File: config.mk
export PLATFORM = asap7
export DESIGN_NAME = evict_push
export DESIGN_NICKNAME = d
export VERILOG_FILES = /design/src/rtl/evict_push.sv
export SDC_FILE = /design/constraint.sdc
export NUM_CORES = 1
export LEC_CHECK = 0
export BUFFER_PORTS_ARGS = -buffer_cell BUFx2_ASAP7_75t_R
export CORE_AREA = 0.5 0.5 13.1 13.3
export CORNER = WC
export DETAILED_ROUTE_END_ITERATION = 16
export DIE_AREA = 0 0 13.6 13.8
export GPL_ROUTABILITY_DRIVEN = 0
export GPL_TIMING_DRIVEN = 1
export HOLD_SLACK_MARGIN = 3.0
export PLACE_DENSITY = 0.82
export SLEW_MARGIN = 30
export SYNTH_ARGS = -nofsm -noshare
export SYNTH_HDL_FRONTEND = slang
export SYNTH_SLANG_ARGS = --single-unit
File: constraint.sdc
# times in ps, capacitances in fF
create_clock -name clk -period 490 [get_ports clk]
set_input_delay 98 -clock clk [delete_from_list [all_inputs] [get_ports clk]]
set_output_delay 98 -clock clk [all_outputs]
set_load 1 [all_outputs]
File: src/rtl/evict_push.sv
// ---------------------------------------------------------------------------
// evict_push
//
// Upstream feeder for the eviction write path. Victim lines arrive from the
// cache tag/replacement logic over a valid/ready handshake. A dirty victim is
// turned into a line address plus a data word. Both are pushed in the same
// cycle into the AW FIFO and the W FIFO that the eviction AW/W issuer drains.
// A clean victim is dropped.
//
// An in-flight count tracks lines that have been pushed but not yet
// completed. The cache uses it to hold off fills that might overtake a
// pending writeback.
//
// Ports
//   clk, rst_n        single clock; synchronous, active-low reset
//   victim_*          victim handshake and payload (tag, index, dirty, data)
//   awfifo_afull_i    AW FIFO almost full (needs at least one entry of slack)
//   awfifo_wren_o     AW FIFO push strobe
//   awfifo_wdata_o    AW FIFO push data: the line address
//   wfifo_afull_i     W FIFO almost full (needs at least one entry of slack)
//   wfifo_wren_o      W FIFO push strobe
//   wfifo_wdata_o     W FIFO push data: the line data
//   evict_done_i      one-cycle pulse per completed writeback
//   inflight_o        count of lines pushed but not yet completed
//   evict_busy_o      a line is pending, or the in-flight count is nonzero
//
// Optional build macro
//   EVICT_PUSH_STAT_EN  adds three 32-bit saturating counters:
//                       stat_dirty_o, stat_clean_o and stat_stall_o.
//
// TAG_WIDTH + INDEX_WIDTH + OFFSET_WIDTH must not exceed ADDR_WIDTH.
// ---------------------------------------------------------------------------
`ifndef AXI_ADDR_WIDTH
`define AXI_ADDR_WIDTH 64
`endif
`ifndef AXI_DATA_WIDTH
`define AXI_DATA_WIDTH 64
`endif

module evict_push #(
  parameter int ADDR_WIDTH   = `AXI_ADDR_WIDTH,
  parameter int DATA_WIDTH   = `AXI_DATA_WIDTH,
  parameter int TAG_WIDTH    = 20,
  parameter int INDEX_WIDTH  = 10,
  parameter int OFFSET_WIDTH = 6,
  parameter int INFLIGHT_LG2 = 4
) (
  input  logic                    clk,
  input  logic                    rst_n,
  input  logic                    victim_valid_i,
  output logic                    victim_ready_o,
  input  logic [TAG_WIDTH-1:0]    victim_tag_i,
  input  logic [INDEX_WIDTH-1:0]  victim_index_i,
  input  logic                    victim_dirty_i,
  input  logic [DATA_WIDTH-1:0]   victim_data_i,
  input  logic                    awfifo_afull_i,
  output logic                    awfifo_wren_o,
  output logic [ADDR_WIDTH-1:0]   awfifo_wdata_o,
  input  logic                    wfifo_afull_i,
  output logic                    wfifo_wren_o,
  output logic [DATA_WIDTH-1:0]   wfifo_wdata_o,
  input  logic                    evict_done_i,
  output logic [INFLIGHT_LG2-1:0] inflight_o,
  output logic                    evict_busy_o
`ifdef EVICT_PUSH_STAT_EN
  ,
  output logic [31:0]             stat_dirty_o,
  output logic [31:0]             stat_clean_o,
  output logic [31:0]             stat_stall_o
`endif
);

  localparam int LINE_ADDR_W = TAG_WIDTH + INDEX_WIDTH + OFFSET_WIDTH;
  localparam logic [INFLIGHT_LG2-1:0] INFLIGHT_MAX = '1;

  typedef enum logic {
    S_IDLE = 1'b0,
    S_PUSH = 1'b1
  } state_t;

  state_t                  state_q, state_d;
  logic [ADDR_WIDTH-1:0]   addr_q;
  logic [ADDR_WIDTH-1:0]   addr_next;
  logic [DATA_WIDTH-1:0]   data_q;
  logic [INFLIGHT_LG2-1:0] inflight_q;

  logic accept;
  logic capture;
  logic push;
  logic done_eff;

  // Line address: {tag, index, zero offset}. The upper bits are zero-extended.
  always_comb begin
    addr_next = '0;
    addr_next[LINE_ADDR_W-1:0] = {victim_tag_i, victim_index_i,
                                  {OFFSET_WIDTH{1'b0}}};
  end

  // Handshake and push decode. Everything here is combinational from the
  // state and the afull/inflight inputs. Gating with rst_n keeps ready and
  // the strobes low while reset is held, including a reset in mid-push.
  // NOTE: every output of an always_comb gets a default assignment first.
  // Without the defaults, a path that skips an assignment would infer a latch.
  always_comb begin
    state_d        = state_q;
    victim_ready_o = 1'b0;
    push           = 1'b0;
    unique case (state_q)
      S_IDLE: begin
        victim_ready_o = rst_n;
        if (victim_valid_i && victim_dirty_i && rst_n) state_d = S_PUSH;
      end
      S_PUSH: begin
        push = rst_n && !awfifo_afull_i && !wfifo_afull_i &&
               (inflight_q != INFLIGHT_MAX);
        if (push) state_d = S_IDLE;
      end
      default: state_d = S_IDLE;
    endcase
  end

  assign accept   = victim_valid_i && victim_ready_o;
  assign capture  = accept && victim_dirty_i;
  // A completion that arrives while the count is zero is spurious. It is
  // ignored so that the counter cannot underflow.
  assign done_eff = evict_done_i && (inflight_q != '0);

  // NOTE: sequential state is assigned with non-blocking (<=) only. Each
  // flop then samples the pre-edge value of every other flop, with no
  // dependence on statement order.
  always_ff @(posedge clk) begin
    if (!rst_n) begin
      state_q    <= S_IDLE;
      addr_q     <= '0;
      data_q     <= '0;
      inflight_q <= '0;
    end else begin
      state_q <= state_d;
      if (capture) begin
        addr_q <= addr_next;
        data_q <= victim_data_i;
      end
      // A push and a completion in the same cycle cancel out.
      unique case ({push, done_eff})
        2'b10:   inflight_q <= inflight_q + 1'b1;
        2'b01:   inflight_q <= inflight_q - 1'b1;
        default: inflight_q <= inflight_q;
      endcase
    end
  end

  // Both FIFOs are pushed on one shared strobe, so entry k in the AW FIFO
  // always pairs with entry k in the W FIFO.
  assign awfifo_wren_o  = push;
  assign wfifo_wren_o   = push;
  assign awfifo_wdata_o = addr_q;
  assign wfifo_wdata_o  = data_q;
  assign inflight_o     = inflight_q;
  assign evict_busy_o   = (state_q != S_IDLE) || (inflight_q != '0);

`ifdef EVICT_PUSH_STAT_EN
  logic [31:0] stat_dirty_q, stat_clean_q, stat_stall_q;
  logic        stall;

  assign stall = (state_q == S_PUSH) && !push;

  always_ff @(posedge clk) begin
    if (!rst_n) begin
      stat_dirty_q <= '0;
      stat_clean_q <= '0;
      stat_stall_q <= '0;
    end else begin
      // All three counters saturate at all-ones instead of wrapping.
      if (push && (stat_dirty_q != '1))
        stat_dirty_q <= stat_dirty_q + 32'd1;
      if (accept && !victim_dirty_i && (stat_clean_q != '1))
        stat_clean_q <= stat_clean_q + 32'd1;
      if (stall && (stat_stall_q != '1))
        stat_stall_q <= stat_stall_q + 32'd1;
    end
  end

  assign stat_dirty_o = stat_dirty_q;
  assign stat_clean_o = stat_clean_q;
  assign stat_stall_o = stat_stall_q;
`endif

endmodule

# ---- Yosys cells after proc, flatten, opt, wreduce, memory -nomap -nowiden
# Index checks and enable logic that the tools add are counted.
dict set report op_classes {
  bitwise 1
  reduce_logical 13
  eq_ne 3
  mux 6
  add_sub_neg 2
}
# cell n
set ops {}
lappend ops {{logical AND 1 bit} 8}
lappend ops {{case mux 4 bit (2 select lines)} 1}
lappend ops {{adder 4 x 1 -> 4 bit, second input constant} 1}
lappend ops {{2-to-1 mux 1 bit} 4}
lappend ops {{inequality test 4 bit, second input constant} 1}
lappend ops {{nonzero test 4 bit} 1}
lappend ops {{subtractor 4 x 1 -> 4 bit, second input constant} 1}
lappend ops {{equality test 2 x 1 -> 1 bit, second input constant} 1}
lappend ops {{equality test 2 bit, second input constant} 1}
lappend ops {{logical NOT 1 bit} 2}
lappend ops {{case mux 1 bit (2 select lines)} 1}
lappend ops {{nonzero test 2 bit} 1}
lappend ops {{logical OR 1 bit} 1}
lappend ops {{inverter 1 bit} 1}
dict set report totals {
  register_bits 99
  out_inout_bits 136
  elab_cells 29
}

# ---- Longest topological paths before layout
# Gate-level depths: netlist of the first run.
dict set report logic_depth {
  depth_word 7
  depth_mapped 9
  depth_no_buf 8
}

# ---- Least setup slack after synthesis of the first run
# Ideal clock, no wire load.
dict set report synth_path {
  path_kind {in2reg}
  start {in rst_n}
  end {reg inflight_q[2], in the netlist inflight_o[2]}
  required_time_ps 461.7
  stages 9
  path_slack_ps -19.3
  t_arrival_ps 481.0
  cell_sequence {BUFx6f -> INVx3 -> OR4x1 -> OR2x6 -> AND2x2 -> FAx1 -> AND3x1 -> OA21x2 -> OA21x2}
}
dict set report synth_between {
  elab_chain_cells 6
}
# element line
set synth_rtl {}
lappend synth_rtl {{start, declared} 49} ;# input logic rst_n,
lappend synth_rtl {{logical AND 1 bit (3 in series)} 114} ;# push = rst_n && !awfifo_afull_i && !wfifo_afull_i &&
lappend synth_rtl {{2-to-1 mux 1 bit} 108} ;# unique case (state_q)
lappend synth_rtl {{equality test 2 x 1 -> 1 bit or equality test 2 bit (tied branches)} 144} ;# unique case ({push, done_eff})
lappend synth_rtl {{case mux 4 bit (2 select lines) or nonzero test 2 bit (tied branches)} n/a}
lappend synth_rtl {{end signal, assigned} 145} ;# 2'b10: inflight_q <= inflight_q + 1'b1;
lappend synth_rtl {{end signal, assigned} 146} ;# 2'b01: inflight_q <= inflight_q - 1'b1;
lappend synth_rtl {{end signal, assigned} 147} ;# default: inflight_q <= inflight_q;
lappend synth_rtl {{end, declared} 85} ;# logic [INFLIGHT_LG2-1:0] inflight_q;
# Several ways; a longest one is shown, not always the timed one.
# A chain may end at the register's enable or synchronous reset.

# ---- Worst setup path after layout of the first run
dict set report layout_path {
  start {reg inflight_q[1], in the netlist inflight_o[1]}
  end {reg inflight_q[2], in the netlist inflight_o[2]}
}
dict set report layout_between {
  elab_chain_cells 5
}
# element line
set layout_rtl {}
lappend layout_rtl {{inequality test 4 bit} 115} ;# (inflight_q != INFLIGHT_MAX);
lappend layout_rtl {{logical AND 1 bit} 114}
lappend layout_rtl {{2-to-1 mux 1 bit} 108}
lappend layout_rtl {{equality test 2 x 1 -> 1 bit or equality test 2 bit (tied branches)} 144}
lappend layout_rtl {{case mux 4 bit (2 select lines) or nonzero test 2 bit (tied branches)} n/a}
# Several ways; a longest one is shown, not always the timed one.

==> out/results.txt, run 1 <==
status = finished, final reports clean
Leak Pwr = 1050 nW
CTS Buf Count = 9
Finished Layout Cells = 783
worst path required time = 588 ps
Yosys warnings = 1
cell count after placement = 764
DRC errors left = 0
via count = 4988
estimated wirelength of the detail-placed design = 949 um
GRT Util Overall = 0.0887
FF+latch count, synth = 99
crit path launch type = flop
largest net degree at the start of global routing = 75
IO Pins = 237
Post-CTS Hold Buffers = 0
crit end category = flop
RSZ-0062 raised after global routing = no
footprint of the multi-input gates = 22.4 um2
Port Buf Inserts = 202
final hold slack = 24.6 ps
Post-Syn Instances = 592
Pint = 0.327 mW
clk slew on worst S/H paths = 41 ps
Worst Path Arrival = 563 ps
PnR worst setup slack = 25.2 ps
synthesis-to-layout area growth = 15.1%
register share of total power = 0.473
clock network power share = 0.292
Die Span Y = 13.8 um
drt first pass iters = 3
Power, Total = 0.440 mW
Clock Skews = 5.63 ps
Rel. slew slack = 0.564
Slew @ Worst Pin = 139 ps
die area = 188 um2
combinational share of power = 0.236
CTS Buffer Depth = 2
TNS Setup = 0 ps
CTS tree = done
dpl ws = 1.38 ps
post-synthesis sequential area ratio = 0.421
max_cap viols = 0
Root Buffer = BUFx4
minimum clock period = 465 ps
final setup violation count = 0
total gr overflow = 0
n_diodes = 0
Detailed Route WL = 1360 um
DRT antenna net count = 0
Switching Fraction = 0.255
final hold vios = 0
HP Class = input port to flop
Final nets = 786
# clock sinks = 99
syn_area_per_cell = 0.116 um2
register area = 28.9 um2
Die Wd = 13.6 um
Clock Latency Late Sink = 95 ps
post-synth cell types = 21
period utilization = 0.949
Psw = 0.112 mW
Final Slew Violations = 0
proportion of layout cells with a drive suffix above 1 = 0.501
Post-Syn Area = 68.6 um2
vias in the first global route = 4774
vias per cell = 6.37
Critical Path Fanout Max = 4
H-tree levels = 3
PwrDens = 5570 nW/um2
first-pass GRT wire length = 2140 um
FMAX = 2.15 GHz
Setup CP Type = flop to flop
row count = 47
initial core utilization = 0.431
# fillers = 816
DR iter-0 viols = 116
core area = 159 um2
Worst VDD drop = 0.00233 V
WL/cell = 1.73 um
## cells in the mapped netlist
master,instances,area share
AOI211x1,1,0.0026
AO21x1,94,0.12
OR2x6,1,0.0026
BUFx6f,2,0.0043
OA21x2,3,0.0045
INVx3,1,0.0011
BUFx2,170,0.18
AND3x1,3,0.0038
NAND2x1,3,0.0038
XNOR2x2,1,0.0023
DFFHQNx1,99,0.42
XNOR2x1,1,0.0026
OR4x1,4,0.0060
NOR3x1,1,0.0023
TIELOx1,1,0.00064
OA211x2,97,0.16
FAx1,1,0.0030
INVx6,1,0.0017
AOI21x1,1,0.0017
AND2x2,4,0.0051
INVx1,103,0.066
## power by group through the flow
stage	Clock, mW	Combinational, mW	Sequential [mW]
floorplan	0	0.0839	0.217
global placement	0	0.0986	0.218
detailed placement	0	0.0988	0.218
CTS	0.130	0.104	0.208
global route	0.136	0.109	0.209
finish	0.128	0.104	0.208
## path summary, 6_finish.rpt
| kind | start | endpoint | slack [ps] | depth (start not counted) |
|---|---|---|---|---|
| hold / removal | rst_n | inflight_o[3] | 25 | 3 |
| setup reg to reg | inflight_o[1] | inflight_o[2] | 25 | 9 |
| setup / recovery | inflight_o[1] | inflight_o[2] | 25 | 9 |
| hold reg to reg | inflight_o[3] | inflight_o[3] | 134 | 3 |
## logic make-up after synthesis
kind of cell / Yosys count / share of synthesized area
buffers and inverters: 277 / 0.253
AOI/OAI and AO/OA: 196 / 0.294
DFF: 99 / 0.421
and+or+nand+nor: 16 / 0.0236
xor gates and xnor gates: 2 / 0.00489
adders and majority gates: 1 / 0.00298
other: 1 / 0.000638
## routing by layer
layer / GRT usage / wire length (um) / vias to the layer above
M7: 0 / 0 / -
M6: 0 / 0 / 0
M5: 0.0472 / 106 / 0
M4: 0.0369 / 166 / 158
M3: 0.168 / 611 / 449
M2: 0.185 / 472 / 2428
M1: - / - / 1953
## repair_timing
action | 4_1_cts | 5_1_grt
setup buffers | 4 | 0
pin swaps | 0 | 1
endpoints found under the setup margin | 2 | 2
cloned | 0 | 0
resized for setup | 1 | 0
## state kept, by name, summed over array words and instances, names as in the netlist
signal and cells:
wfifo_wdata_o 64, state_q 1, awfifo_wdata_o 30, inflight_o 4
## per-stage QoR
| step | area (um2) | util |
|---|---|---|
| 3_5_place_dp | 76.5 | 0.481 |
| 2_1_floorplan | 70.2 | - |
| 3_3_place_gp | 76.5 | 0.481 |
| 6_report | 78.9 | 0.496 |
| 5_1_grt | 78.9 | 0.496 |
| 4_1_cts | 79.0 | 0.497 |
## cell type report
cell class | count | share of cell area
flip-flops and latches | 99 | 0.366
multi-input cells | 215 | 0.283
repair buffers | 220 | 0.209
inverters | 105 | 0.0600
well taps | 94 | 0.0347
clock buffers | 15 | 0.0273
tie cells | 34 | 0.0188
clock inverters | 1 | 0.000924
## critical path, stage by stage, from the launching register on
cell and delay, ps:
DFFHQNx1 88, BUFx2 42, AND3x1 54, AOI21x1 38
AND2x4 43, FAx1 59, BUFx2 51, NOR3x1 16
OA21x2 41, OA21x2 35
## placed cells by master, fill, tap and decap left out, types with 3 or more instances in the layout
master	synthesis	final
BUFx2	170	211
BUFx3	0	4
BUFx4	0	9
OR4x1	4	4
AO21x1	94	94
OA211x2	97	97
AND2x2	4	3
NAND2x1	3	3
DFFHQNx1	99	99
BUFx10	0	3
BUFx6f	2	5
TIELOx1	1	34
INVx1	103	102
AND3x1	3	3
OA21x2	3	3
Power figures use the tool's default switching activity.
==> inputs of run 2 (changes only) <==
Settings changed: CORE_AREA 0.5 0.5 13.1 13.3 to 0.5 0.5 11.8 14.8, DIE_AREA 0 0 13.6 13.8 to 0 0 12.3 15.3.
==> run 2 against run 1 <==
  * Clock skew shrank 0.14 ps
  * Combinational power is essentially flat
  * Sequential share of layout area shrank 0.23 points
  * Fmax grew 0.31%
  * Highest routed layer unchanged
  * Worst hold slack gained 2.5 ps
  * Core utilization grew 0.72 points
  * Power grew 2.6%
  * Sequential power is essentially flat
  * Global-route usage shrank 0.085 points
  * Critical path depth is the same
  * Final area grew 0.63%
  * Count of clock-buffer cells in the layout grew 1
==> out/results.txt, run 2 (same netlist as run 1, synthesis figures left out) <==
Die Wd = 12.3 um
max incr delay on CP = 87 ps
RSZ-0062 raised after global routing = no
most frequent cells in the layout = BUFx2 (212), INVx1 (102), DFFHQNx1 (99)
DRT antenna net count = 0
register share of total power = 0.461
combinational share of power = 0.229
Die Span Y = 15.3 um
Rel. slew slack = 0.386
synthesis-to-layout area growth = 15.8%
clk slew on worst S/H paths = 41 ps
proportion of layout cells with a drive suffix above 1 = 0.501
Port Buf Inserts = 202
Worst Path Arrival = 561 ps
commonest non-fill, non-tap cell in the layout = BUFx2
register area = 28.9 um2
Setup CP Type = flop to flop
largest net degree at the start of global routing = 62
footprint of the multi-input gates = 22.4 um2
Reg-to-Reg Start = inflight_o[1]
Pint = 0.338 mW
n_diodes = 0
drt first pass iters = 3
H-tree levels = 3
worst path required time = 588 ps
Final nets = 786
Clock Latency Late Sink = 94 ps
Psw = 0.112 mW
Root Buffer = BUFx4
vias in the first global route = 4729
crit path capture = inflight_o[2]
Final Slew Violations = 0
FMAX = 2.16 GHz
Slowest cell on crit path = DFFHQNx1
DR iter-0 viols = 179
Switching Fraction = 0.249
crit path launch type = flop
Power, Total = 0.451 mW
TNS Setup = 0 ps
Leak Pwr = 1060 nW
Largest register FFs = 64
minimum clock period = 463 ps
estimated wirelength of the detail-placed design = 982 um
CTS Buffer Depth = 2
HP Class = input port to flop
row count = 52
GRT Util Overall = 0.0878
period utilization = 0.946
DRC errors left = 0
crit end category = flop
Detailed Route WL = 1390 um
worst-path cell chain = BUFx2 > AND3x1 > AOI21x1 > AND2x4 > FAx1 > BUFx2 > NOR3x1 > OA21x2 > OA21x2
core area = 158 um2
die area = 188 um2
total gr overflow = 0
final hold vios = 0
CTS tree = done
final setup violation count = 0
CP top delay family = compound AO/OA/AOI/OAI gates
clock network power share = 0.311
Clock Skews = 5.49 ps
worst setup path startpoint = inflight_o[1]
Critical Path Stages = 9
via count = 5006
R2R setup slack = 27 ps
WL/cell = 1.75 um
# clock sinks = 99
Worst VDD drop = 0.00321 V
reg2reg end = inflight_o[2]
max_cap viols = 0
initial core utilization = 0.435
PwrDens = 5690 nW/um2
Critical Path Fanout Max = 4
status = finished, final reports clean
Slew @ Worst Pin = 197 ps
R2R depth = 9
# fillers = 815
CP Buf/Inv Count = 2
first-pass GRT wire length = 2120 um
CTS Buf Count = 9
IO Pins = 237
vias per cell = 6.31
run 2: changes by cell type in the layout (fill, tap and decap cells not counted), sizes merged:
cell,delta
BUF,+1
INV,-1
run 2: worst min path at each step:
stage / slack (ps) / depth (start not counted) / startpoint / end
global route: 19 / 3 / rst_n / inflight_o[3]
finish: 27 / 3 / rst_n / inflight_o[3]
CTS: 24 / 3 / rst_n / inflight_o[3]
floorplan: 115 / 2 / inflight_o[3] / inflight_o[3]
global placement: 134 / 2 / state_q / state_q
detailed placement: 133 / 2 / state_q / state_q
run 2: timing repair:
| item | in CTS | in global routing |
|---|---|---|
| setup endpoints to repair | 2 | 2 |
| resized for setup | 0 | 1 |
| hold buffers | 0 | 0 |
| gates cloned | 0 | 0 |
| setup buffers | 4 | 0 |
run 2: layer usage:
| metal | vias to the layer above | track usage | wire length (um) |
|---|---|---|---|
| M1 | 1954 | - | - |
| M2 | 2500 | 0.186 | 478 |
| M3 | 398 | 0.164 | 631 |
| M4 | 154 | 0.0314 | 153 |
| M5 | 0 | 0.0522 | 121 |
| M6 | 0 | 0 | 0 |
| M7 | - | 0 | 0 |
run 2: power groups by stage:
stage	combinational, mW	sequential [mW]	clock [mW]
after global routing	0.109	0.208	0.148
after global placement	0.0988	0.218	0
after detailed placement	0.0989	0.218	0
after floorplan	0.0839	0.217	0
after CTS	0.104	0.208	0.142
final	0.103	0.208	0.140
run 2: layout make-up:
cell class	count	area share
Sequential cell	99	0.364
Multi-Input combinational cell	215	0.281
Timing Repair Buffer	220	0.207
Inverter	105	0.0597
Tap cell	104	0.0382
Clock buffer	16	0.0316
Tie cell	34	0.0187
run 2: stage by stage:
step / utilization / std cells / hold slack, ps / setup WS, ps / instance area (um2)
4_1_cts: 0.504 / 794 / 24.4 / 5.28 / 79.5
5_1_grt: 0.504 / 793 / 18.6 / 9.34 / 79.4
3_3_place_gp: 0.486 / 774 / 134 / 0.391 / 76.7
2_1_floorplan: - / 625 / 115 / -9.35 / 70.2
6_report: 0.504 / 793 / 27.1 / 26.6 / 79.4
3_5_place_dp: 0.486 / 774 / 133 / -1.68 / 76.7
run 2: tightest hold or removal path, stage by stage:
cell and delay (ps):
BUFx3 27, INVx5 11, AOI211x1 11
==> inputs of run 3 (changes only) <==
Settings changed: CELL_PAD_IN_SITES_DETAIL_PLACEMENT set to 1, CELL_PAD_IN_SITES_GLOBAL_PLACEMENT set to 1, CORE_AREA 0.5 0.5 11.8 14.8 to 0.5 0.5 13.7 17.2, DIE_AREA 0 0 12.3 15.3 to 0 0 14.2 17.7.
==> run 3 against run 2 <==
  * Worst hold slack worse by 2.9 ps
  * First-iteration DRC count down 21%
  * Register-to-register slack worse by 6 ps
  * Highest routed layer unchanged
==> out/results.txt, run 3 (same netlist as run 1, synthesis figures left out) <==
status = finished, final reports clean
combinational share of power = 0.251
CTS Buf Count = 9
final hold vios = 0
Port Buf Inserts = 202
Worst Path Arrival = 568 ps
Die Span Y = 17.7 um
HP Class = input port to flop
Clock Latency Late Sink = 97 ps
Root Buffer = BUFx4
n_diodes = 0
CTS tree = done
row count = 61
Clock Skews = 7.15 ps
via count = 5042
Worst VDD drop = 0.00157 V
Slowest cell on crit path = DFFHQNx1
Psw = 0.111 mW
register share of total power = 0.491
IO Pins = 237
drt first pass iters = 4
synthesis-to-layout area growth = 17.7%
Post-CTS Hold Buffers = 0
Largest register FFs = 64
Detailed Route WL = 1580 um
RSZ-0062 raised after global routing = no
footprint of the multi-input gates = 22.4 um2
register area = 28.9 um2
H-tree levels = 3
initial core utilization = 0.317
largest net degree at the start of global routing = 99
vias in the first global route = 5025
estimated wirelength of the detail-placed design = 1140 um
CTS Buffer Depth = 2
final hold slack = 24.2 ps
Critical Path Fanout Max = 4
worst-path cell chain = BUFx2 > AND3x1 > AOI21x1 > AND2x4 > FAx1 > OR4x1 > OA211x2 > OA21x2
core area = 216 um2
Pint = 0.311 mW
DRT antenna net count = 0
crit end category = flop
Slew @ Worst Pin = 152 ps
first-pass GRT wire length = 2410 um
minimum clock period = 469 ps
die area = 251 um2
proportion of layout cells with a drive suffix above 1 = 0.506
Die Wd = 14.2 um
PwrDens = 5250 nW/um2
worst path required time = 589 ps
clk slew on worst S/H paths = 42 ps
Switching Fraction = 0.263
most frequent cells in the layout = BUFx2 (217), INVx1 (103), DFFHQNx1 (99)
DRC errors left = 0
Rel. slew slack = 0.526
DR iter-0 viols = 142
period utilization = 0.958
total gr overflow = 0
clock network power share = 0.258
Power, Total = 0.424 mW
max incr delay on CP = 89 ps
# clock sinks = 99
TNS Setup = 0 ps
max_cap viols = 0
vias per cell = 6.14
final core utilization = 0.373
CP Buf/Inv Count = 1
GRT Util Overall = 0.0759
# fillers = 1383
final setup violation count = 0
Setup CP Type = flop to flop
Leak Pwr = 1070 nW
CP top delay family = simple AND/OR/NAND/NOR gates
Finished Layout Cells = 821
crit path launch type = flop
FMAX = 2.13 GHz
cell count after placement = 801
WL/cell = 1.92 um
Final nets = 797
commonest non-fill, non-tap cell in the layout = BUFx2
Final Slew Violations = 0
[run 3: cell count changes in the layout (fill, tap and decap cells not counted)]
cell | before | now
BUFx16f | 0 | 2
BUFx4f | 2 | 3
INVx2 | 1 | 0
BUFx6f | 4 | 7
BUFx3 | 4 | 5
BUFx24 | 2 | 0
INVx1 | 102 | 103
BUFx2 | 212 | 217
[run 3: worst paths after layout]
path	start	end	slack, ps	cells after the start
setup / recovery	inflight_o[1]	inflight_o[2]	21	8
hold / removal	rst_n	inflight_o[3]	24	3
setup reg to reg	inflight_o[1]	inflight_o[2]	21	8
hold reg to reg	inflight_o[3]	inflight_o[3]	133	3
[run 3: what timing repair did]
| item | 4_1_cts | 5_1_grt |
|---|---|---|
| endpoints found under the setup margin | 2 | 2 |
| resized for setup | 0 | 0 |
| setup buffers | 4 | 0 |
[run 3: area by class of cell]
type	count	share of cell area
clock buffers	15	0.0217
inverters	105	0.0585
multi-input cells	215	0.277
flip-flops and latches	99	0.358
well taps	122	0.0441
tie cells	34	0.0184
repair buffers	231	0.223
[run 3: through the flow]
step	worst slack [ps]	area, um2
finish	20.8	80.7
global route	5.48	80.7
CTS	1.68	80.1
detailed placement	-4.71	78.1
global placement	3.88	78.1
floorplan	-9.35	70.2
[run 3: routing by layer]
layer / GRT usage / routed length (um)
M7: 0 / 0
M6: 0 / 0
M5: 0.0476 / 144
M4: 0.0291 / 147
M3: 0.152 / 747
M2: 0.144 / 539
[run 3: power by group through the flow]
stage | clock network (mW) | logic, mW | registers (mW)
3_3_place_gp | 0 | 0.100 | 0.218
5_1_grt | 0.118 | 0.113 | 0.208
4_1_cts | 0.112 | 0.106 | 0.208
6_report | 0.109 | 0.107 | 0.208
3_5_place_dp | 0 | 0.101 | 0.218
2_1_floorplan | 0 | 0.0839 | 0.217
[run 3: worst reg2reg max path: cells and delay by family, from the launching register on]
family | cells | stage delay, ps
simple gates | 3 | 151
fa+ha+maj | 1 | 51
compound gates | 3 | 137
flops | 1 | 89
buf+inv | 1 | 44
